==> config.mk <==
export PLATFORM = ihp-sg13g2
export DESIGN_NAME = reorder_buffer
export DESIGN_NICKNAME = d
export VERILOG_FILES = /design/src/rtl/reorder_buffer.sv
export SDC_FILE = /design/constraint.sdc
export NUM_CORES = 1
export LEC_CHECK = 0
export BUFFER_PORTS_ARGS = -buffer_cell sg13g2_buf_4
export CAP_MARGIN = 20
export CELL_PAD_IN_SITES_DETAIL_PLACEMENT = 2
export CELL_PAD_IN_SITES_GLOBAL_PLACEMENT = 2
export CORE_MARGIN = 22
export CORE_UTILIZATION = 44
export CTS_BUF_LIST = sg13g2_buf_4
export DETAILED_ROUTE_END_ITERATION = 12
export GPL_TIMING_DRIVEN = 0
export PLACE_DENSITY = 0.85
export SKIP_LAST_GASP = 1
export SYNTH_ARGS = -nofsm -noshare
export SYNTH_HDL_FRONTEND = slang
export SYNTH_SLANG_ARGS = --single-unit
==> constraint.sdc <==
create_clock -name clk -period 2 [get_ports clk]
set_input_delay 0.3 -clock clk [delete_from_list [all_inputs] [get_ports clk]]
set_output_delay 0.3 -clock clk [all_outputs]
set_load 0.01 [all_outputs]
==> src/rtl/reorder_buffer.sv <==
// Reorder buffer: in-order dispatch, four completion wakeup ports, in-order retire of up to two entries per cycle.
// Optional feature macro: REORDER_BUFFER_RETIRE_STATS_EN adds a 32-bit retired_total counter output.
module reorder_buffer #(
    parameter int ROB_SIZE = 16
) (
    input  logic                        clk,
    input  logic                        reset,
    input  logic                        dispatch_valid,
    input  logic [5:0]                  dispatch_physical_rd,
    input  logic [5:0]                  dispatch_old_physical_rd,
    input  logic                        wakeup_0_active,
    input  logic [5:0]                  wakeup_0_tag,
    input  logic                        wakeup_1_active,
    input  logic [5:0]                  wakeup_1_tag,
    input  logic                        wakeup_2_active,
    input  logic [5:0]                  wakeup_2_tag,
    input  logic                        wakeup_3_active,
    input  logic [5:0]                  wakeup_3_tag,
    output logic                        rob_full,
    output logic                        rob_empty,
    output logic [$clog2(ROB_SIZE)-1:0] dispatch_index,
    output logic [5:0]                  freed_tag_1,
    output logic [5:0]                  freed_tag_2,
`ifdef REORDER_BUFFER_RETIRE_STATS_EN
    output logic [31:0]                 retired_total,
`endif
    output logic [1:0]                  retire_count
);

    localparam int IDX_W = $clog2(ROB_SIZE);
    localparam int WK    = 4;

    logic [IDX_W-1:0]  head_reg, tail_reg, head_plus1;
    logic [IDX_W:0]    count_reg;
    logic [ROB_SIZE-1:0] valid_vec, complete_vec;
    logic [5:0]        old_vec [ROB_SIZE];
    logic [WK-1:0]     wk_active;
    logic [5:0]        wk_tag [WK];
    logic              do_dispatch, retire_0, retire_1;
    logic [1:0]        retire_next;
    logic [5:0]        freed_1_next, freed_2_next;
    logic [5:0]        freed_1_reg, freed_2_reg;
    logic [1:0]        retire_count_reg;

    assign wk_active = {wakeup_3_active, wakeup_2_active, wakeup_1_active, wakeup_0_active};
    assign wk_tag[0] = wakeup_0_tag;
    assign wk_tag[1] = wakeup_1_tag;
    assign wk_tag[2] = wakeup_2_tag;
    assign wk_tag[3] = wakeup_3_tag;

    assign rob_full       = (count_reg == (IDX_W+1)'(ROB_SIZE));
    assign rob_empty      = (count_reg == '0);
    assign dispatch_index = tail_reg;
    assign freed_tag_1    = freed_1_reg;
    assign freed_tag_2    = freed_2_reg;
    assign retire_count   = retire_count_reg;

    // Retire decisions look only at pre-edge state, so an entry completed this edge waits one cycle.
    always_comb begin
        head_plus1   = head_reg + IDX_W'(1);
        do_dispatch  = dispatch_valid && !rob_full;
        retire_0     = valid_vec[head_reg] && complete_vec[head_reg];
        retire_1     = retire_0 && valid_vec[head_plus1] && complete_vec[head_plus1];
        retire_next  = {1'b0, retire_0} + {1'b0, retire_1};
        freed_1_next = retire_0 ? old_vec[head_reg] : 6'd0;
        freed_2_next = retire_1 ? old_vec[head_plus1] : 6'd0;
    end

    genvar gi, gj;
    generate
        for (gi = 0; gi < ROB_SIZE; gi++) begin : g_entry
            localparam logic [IDX_W-1:0] SLOT = IDX_W'(gi);
            logic          valid_reg, complete_reg;
            logic [5:0]    physical_rd_reg, old_physical_rd_reg;
            logic          dispatch_here, retire_here, wake_hit;
            logic [5:0]    match_tag;
            logic [WK-1:0] tag_eq;

            assign dispatch_here = do_dispatch && (tail_reg == SLOT);
            assign retire_here   = (retire_0 && (head_reg == SLOT)) || (retire_1 && (head_plus1 == SLOT));
            // The slot being written this edge matches against the incoming tag, not the stale one.
            assign match_tag     = dispatch_here ? dispatch_physical_rd : physical_rd_reg;

            for (gj = 0; gj < WK; gj++) begin : g_wake
                assign tag_eq[gj] = wk_active[gj] && (wk_tag[gj] == match_tag);
            end

            assign wake_hit = (valid_reg || dispatch_here) && (match_tag != 6'd0) && (|tag_eq);

            always_ff @(posedge clk or posedge reset) begin
                if (reset) begin
                    valid_reg    <= 1'b0;
                    complete_reg <= 1'b0;
                end else if (dispatch_here) begin
                    valid_reg    <= 1'b1;
                    complete_reg <= (dispatch_physical_rd == 6'd0) || wake_hit;
                end else if (retire_here) begin
                    valid_reg    <= 1'b0;
                    complete_reg <= 1'b0;
                end else if (wake_hit) begin
                    complete_reg <= 1'b1;
                end
            end

            always_ff @(posedge clk) begin
                if (dispatch_here) begin
                    physical_rd_reg     <= dispatch_physical_rd;
                    old_physical_rd_reg <= dispatch_old_physical_rd;
                end
            end

            assign valid_vec[gi]    = valid_reg;
            assign complete_vec[gi] = complete_reg;
            assign old_vec[gi]      = old_physical_rd_reg;

`ifndef SYNTHESIS
            always_ff @(posedge clk) begin
                if (!reset && valid_reg && complete_reg && wake_hit)
                    $fatal(1, "reorder_buffer: wakeup hit already-complete entry %0d", gi);
            end
`endif
        end
    endgenerate

    always_ff @(posedge clk or posedge reset) begin
        if (reset) begin
            head_reg         <= '0;
            tail_reg         <= '0;
            count_reg        <= '0;
            freed_1_reg      <= 6'd0;
            freed_2_reg      <= 6'd0;
            retire_count_reg <= 2'd0;
        end else begin
            head_reg         <= head_reg + IDX_W'(retire_next);
            tail_reg         <= tail_reg + IDX_W'(do_dispatch);
            count_reg        <= count_reg + (IDX_W+1)'(do_dispatch) - (IDX_W+1)'(retire_next);
            freed_1_reg      <= freed_1_next;
            freed_2_reg      <= freed_2_next;
            retire_count_reg <= retire_next;
        end
    end

`ifdef REORDER_BUFFER_RETIRE_STATS_EN
    logic [31:0] retired_total_reg;
    always_ff @(posedge clk or posedge reset) begin
        if (reset)
            retired_total_reg <= 32'd0;
        else
            retired_total_reg <= retired_total_reg + 32'(retire_next);
    end
    assign retired_total = retired_total_reg;
`endif

`ifndef SYNTHESIS
    always_ff @(posedge clk) begin
        if (!reset && dispatch_valid && rob_full)
            $fatal(1, "reorder_buffer: dispatch while full");
    end
`endif

endmodule

# Word-level counts from Yosys, hierarchy flattened

Index checks and enable logic that the tools add are counted.

Memories kept: 0
Logic and storage cells: 570
Flip-flop bits (word level): 251
Bits in latches: 0
Bits in read-only memories: 0
RAM bits: 0
Input bits: 43
Output and inout bits: 20

$add $sub $neg: 6
Magnitude comparators: 4
Multiplexer cells: 112
Shifts and indexed selects: 0
Equality and inequality tests: 110
Bitwise logic cells: 2
Reduce and logical (&&, ||, !) cells: 266
Divide/modulo/power cells: 0
$mul: 0

Operators with widths:

| cell                                                                          | number |
|---|---|
| 6-bit == test                                                                 | 64 |
| 1-bit logical AND                                                             | 148 |
| 6-bit two-way mux                                                             | 22 |
| 4-bit == test (second input constant)                                         | 24 |
| 6-bit nonzero test                                                            | 16 |
| 1-bit two-way mux                                                             | 84 |
| 4-bit OR reduction                                                            | 16 |
| 6-bit binary-select mux with 4-bit select                                     | 2 |
| 4-bit by 3-bit == test with 1-bit output (second input constant)              | 12 |
| 1-bit logical OR                                                              | 48 |
| 3-bit nonzero test                                                            | 16 |
| 2-bit nonzero test                                                            | 16 |
| 4-bit by 2-bit == test with 1-bit output (second input constant)              | 6 |
| 1-bit binary-select mux with 4-bit select                                     | 4 |
| 4-bit by 1-bit == test with 1-bit output (second input constant)              | 3 |
| 4-bit zero test                                                               | 3 |
| 5-bit greater-or-equal comparator (second input constant)                     | 2 |
| 4-bit by 5-bit less-than comparator with 1-bit output (second input constant) | 2 |
| 4-bit NOT with 5-bit output                                                   | 2 |
| 6-bit zero test                                                               | 1 |
| 5-bit by 1-bit adder with 5-bit output                                        | 1 |
| 5-bit == test (second input constant)                                         | 1 |
| 5-bit zero test                                                               | 1 |
| 5-bit by 2-bit subtractor with 5-bit output                                   | 1 |
| other kinds (5)                                                               | 5 |

# Logic depth before layout (Yosys ltp)

Depth after elaboration: 12
Depth in mapped cells: 16
Gate-level depth less buffers: 10

# Worst setup path after synthesis

Ideal clock, no wire load.

Kind: reg2reg
Start: register tail_reg[3], in the netlist dispatch_index[3]
End: register g_entry[12].complete_reg
Slack: 343 ps
Data required time: 1884 ps
Setup time: 116 ps
Stages on the path, launching flop included: 13
Period minus slack after synthesis: 1657 ps
Arrival time: 1541 ps
Path buffers: 4
Cell sequence: dfrbpq_1 -> buf_8 -> and2_1 -> buf_8 -> nand4_1 -> buf_4 -> nor2_1 -> buf_4 -> mux2_1 -> nor4_1 -> a221oi_1 -> a221oi_1 -> or4_1

Longest elaborated chain between the ends: 9
Elaborated cells on any way between the ends: 19
Those cells by class: eq/ne: 5; mux: 2; reduce/logical: 12

RTL lines:

| element                | line | text |
|---|---|---|
| from (decl)            | 33   | `logic [IDX_W-1:0] head_reg, tail_reg, head_plus1;` |
| from (signal assigned) | 135  | `tail_reg <= tail_reg + IDX_W'(do_dispatch);` |
| 4-bit == test (*)      | 79   | `assign dispatch_here = do_dispatch && (tail_reg == SLOT);` |
| 1-bit logical AND (*)  | 79   |  |
| 6-bit two-way mux      | --   |  |
| 6-bit == test          | 85   | `assign tag_eq[gj] = wk_active[gj] && (wk_tag[gj] == match_tag);` |
| 1-bit logical AND      | 85   |  |
| 4-bit OR reduction     | 88   | `assign wake_hit = (valid_reg \|\| dispatch_here) && (match_tag != 6'd0) && (\|tag_eq);` |
| 1-bit logical AND      | 88   |  |
| 1-bit logical OR       | 96   | `complete_reg <= (dispatch_physical_rd == 6'd0) \|\| wake_hit;` |
| 1-bit two-way mux      | 94   | `end else if (dispatch_here) begin` |
| to (signal assigned)   | 96   |  |
| to (decl)              | 73   | `logic valid_reg, complete_reg;` |

Mark *: on every way between the ends. The rest lies on a longest branch, timed or not.
A chain may end at the register's enable or synchronous reset.

# Final worst setup path

Same ends and word-level chain as after synthesis.

==> impl_metrics.env <==
export IMPL_status="finished, violations left"
export IMPL_violations="setup timing"
export IMPL_synth_cell_types=41
export IMPL_synth_seq_cells=251
export IMPL_power_density_mw_per_mm2=677
export IMPL_core_area_sq_mm=0.0851
export IMPL_p_switching_w=0.0125
export IMPL_synth_xor_area_frac=0.0992
export IMPL_drv_fanout=0
export IMPL_insertion_delay_ns=0.54
export IMPL_ir_drop_v=0.0172
export IMPL_synth_area_sq_mm=0.0377
export IMPL_n_tap_cell=0
export IMPL_fillers=5185
export IMPL_dr_pass1_iters=5
export IMPL_combPwrFrac=0.557
export IMPL_die_area_sq_mm=0.113
export IMPL_path_clk_slew_ns=0.05
export IMPL_muxShareOfSynthArea=0.145
export IMPL_drt_antenna_violating_nets=0
export IMPL_synth_comb_area_leader="simple AND/OR/NAND/NOR gates"
export IMPL_wl_per_cell_um=60.2
export IMPL_period_minus_slack_ns=2.56
export IMPL_numClockSinks=251
export IMPL_hold_violations=0
export IMPL_place_area_sq_mm=0.0410
export IMPL_cp_start_kind="flip-flop"
export IMPL_htreeDepth=3
export IMPL_gp_congestion=0.626
export IMPL_p_leak_nw=2670
export IMPL_critical_path_max_fanout=8
export IMPL_seqCellArea_sq_mm=0.0123
export IMPL_cp_required_ns=2.33
export IMPL_drv_slew=0
export IMPL_rsz0062_at_grt="yes"
export IMPL_fp_dieW_um=337
export IMPL_die_h_um=337
export IMPL_period_share=1.28
export IMPL_p_sw_frac=0.394
export IMPL_gr_total_overflow=0
export IMPL_drc=0
export IMPL_layout_drive_gt1_share=0.198
export IMPL_fin_ws_ns=-0.559
export IMPL_portBuffers=24
export IMPL_grt_max_degree=9
export IMPL_syn_area_per_cell_sq_um=15.5
export IMPL_cts_tree="done"
export IMPL_synthSimpleGateAreaFrac=0.209
export IMPL_worstPathArrival_ns=2.89
export IMPL_first_iter_violations=3032
export IMPL_initial_core_util=0.444
export IMPL_hold_path_class="input pin to flip-flop"
export IMPL_clkPwrFrac=0.092
export IMPL_n_antenna_cell=0
export IMPL_final_cell_area_sq_mm=0.0468
export IMPL_ys_flop_type="dfrbpq_1"
export IMPL_seqPwrFrac=0.351
export IMPL_dp_slack_ns=-1.44
export IMPL_multiInputGateArea_sq_mm=0.0224
export IMPL_cts_buffers=59
export IMPL_totalWireLength_um=187000
export IMPL_ios=63
export IMPL_postCtsHoldBufs=0
export IMPL_critPathCaptureType="flip-flop"
export IMPL_num_rows=77
export IMPL_hold_slack_ns=0.139
export IMPL_track_usage=0.195
export IMPL_clk_path_buf_depth=3
export IMPL_cts_root_buf="buf_4"
export IMPL_yosysSeqAreaShare=0.326
export IMPL_p_int_w=0.0192
export IMPL_synth_cells=2434
export IMPL_worst_slew_pin_slew_ns=0.642
export IMPL_relSlewSlack=0.744
export IMPL_hpwl_um=128000
export IMPL_fin_skew_ns=0.0971
export IMPL_grt_pass1_vias=23200
export IMPL_routed_via_density=8.17
export IMPL_fin_setup_tns_ns=-4.66
export IMPL_max_freq_ghz=0.391
export IMPL_antenna_found_initial=0
export IMPL_layout_area_overhead_vs_synth_pct=24.1
export IMPL_grt_pass1_wl_um=232000
export IMPL_finalSetupViolCount=21
export IMPL_num_vias=25400
export IMPL_yosysWarnings=1
export IMPL_synth_compound_area_share=0.115
export IMPL_finalPower_w=0.0317
export IMPL_layout_nets=3111
export IMPL_maxCapViolCount=0
export IMPL_critPathKind="flip-flop to flip-flop"
-- repair_timing --
action	4_1_cts	5_1_grt
pin swaps	134	97
gates resized for setup	427	121
setup buffers	119	72
endpoints found under the setup margin	161	35
-- per-layer routing --
metal	track usage	routed length, um
Metal4	0.0667	31700
Metal3	0.282	71600
Metal2	0.440	78200
Metal5	0.0124	5420
-- cells in the final DEF, fill, tap and decap left out, types with 7 or more instances in the layout --
cell type,Yosys,final
a22oi_1,61,61
inv_2,7,17
nor2_2,1,9
or2_1,25,25
nand4_1,66,66
nor3_1,71,57
nor4_1,109,46
a21o_1,44,42
and3_1,41,41
mux2_1,186,179
dfrbpq_1,251,241
tiehi,1,192
nand3_1,119,119
buf_1,178,375
buf_8,23,98
and2_1,48,46
nand2b_1,36,36
a21oi_2,3,28
and4_1,10,9
nand2_2,6,12
xor2_1,111,111
nor4_2,4,67
o21ai_1,159,159
xnor2_1,147,147
nand3b_1,16,16
a221oi_1,32,32
or4_1,12,12
nor2_1,94,86
nor3_2,11,25
nand2_1,119,113
buf_4,43,161
nor2b_1,21,18
buf_2,105,134
dfrbpq_2,0,10
a21oi_1,127,102
or3_1,10,10
mux2_2,0,7
inv_1,75,93
buf_16,2,30
mux4_1,55,55
-- logic make-up after synthesis --
family	count (synthesis)
other	1
buffers and inverters	436
AOI/OAI and AO/OA	426
muxes	241
xor gates and xnor gates	258
and+or+nand+nor	821
DFF	251
-- synthesized netlist by cell type, types with 2 or more instances --
library cell  number  share of area
dfrbpq_1         251           0.33
mux2_1           186          0.089
buf_1            178          0.034
o21ai_1          159          0.038
xnor2_1          147          0.057
a21oi_1          127          0.031
nand2_1          119          0.023
nand3_1          119          0.029
xor2_1           111          0.043
nor4_1           109          0.031
buf_2            105          0.025
nor2_1            94          0.018
inv_1             75          0.011
nor3_1            71          0.017
nand4_1           66          0.019
a22oi_1           61          0.018
mux4_1            55          0.056
and2_1            48          0.012
a21o_1            44          0.015
buf_4             43          0.017
and3_1            41          0.014
nand2b_1          36         0.0087
a221oi_1          32          0.012
or2_1             25         0.0060
buf_8             23          0.014
nor2b_1           21         0.0050
nand3b_1          16         0.0054
or4_1             12         0.0046
nor3_2            11         0.0048
and4_1            10         0.0038
or3_1             10         0.0034
inv_2              7         0.0013
nand2_2            6         0.0017
nor4_2             4         0.0023
a21oi_2            3         0.0012
buf_16             2         0.0024
inv_4              2        0.00058
nand2b_2           2        0.00077
-- area by class of cell --
type                            instances  area share
Buffer                                322      0.0784
Clock buffer                           65      0.0201
Tie cell                              192      0.0298
Inverter                               85      0.0111
Multi-Input combinational cell       1746       0.479
Sequential cell                       251       0.263
Timing Repair Buffer                  411       0.114
Clock inverter                         33     0.00453
-- metrics by stage --
| step | utilization | instances |
|---|---|---|
| after floorplan | - | 2625 |
| after global placement | 0.464 | 2649 |
| after detailed placement | 0.481 | 2853 |
| after CTS | 0.534 | 3052 |
| final | 0.550 | 3105 |
| after global routing | 0.550 | 3105 |
-- worst max-delay path, cell delays in order, from the launching register on --
cell and delay [ns]:
dfrbpq_2 0.22, buf_8 0.10, and2_1 0.12, buf_8 0.09, nand4_1 0.21, buf_4 0.16
buf_16 0.08, nor4_2 0.23, o21ai_1 0.16, a221oi_1 0.22, a221oi_1 0.10, a221oi_1 0.56
or4_1 0.20
-- final timing paths --
path	startpoint	endpoint	slack (ns)	depth (start not counted)
worst min register to register	g_entry[14].complete_reg	g_entry[14].complete_reg	0.32	2
min in group asynchronous	reset	g_entry[4].valid_reg	0.38	3
max in group asynchronous	reset	g_entry[6].valid_reg	0.91	5
worst max-delay path	dispatch_index[3]	g_entry[12].complete_reg	-0.56	12
worst max register to register	dispatch_index[3]	g_entry[12].complete_reg	-0.56	12
worst min-delay path	dispatch_old_physical_rd[1]	g_entry[9].old_physical_rd_reg[1]	0.14	2
-- power by group through the flow --
stage / Combinational (W) / Sequential, W / Clock [W]
2_1_floorplan: 0.00970 / 0.0107 / 0
3_3_place_gp: 0.0127 / 0.0109 / 0
3_5_place_dp: 0.0139 / 0.0110 / 0
4_1_cts: 0.0154 / 0.0110 / 0.00273
5_1_grt: 0.0182 / 0.0112 / 0.00304
6_report: 0.0177 / 0.0111 / 0.00291
No activity file was read; power rests on OpenSTA's default activity.
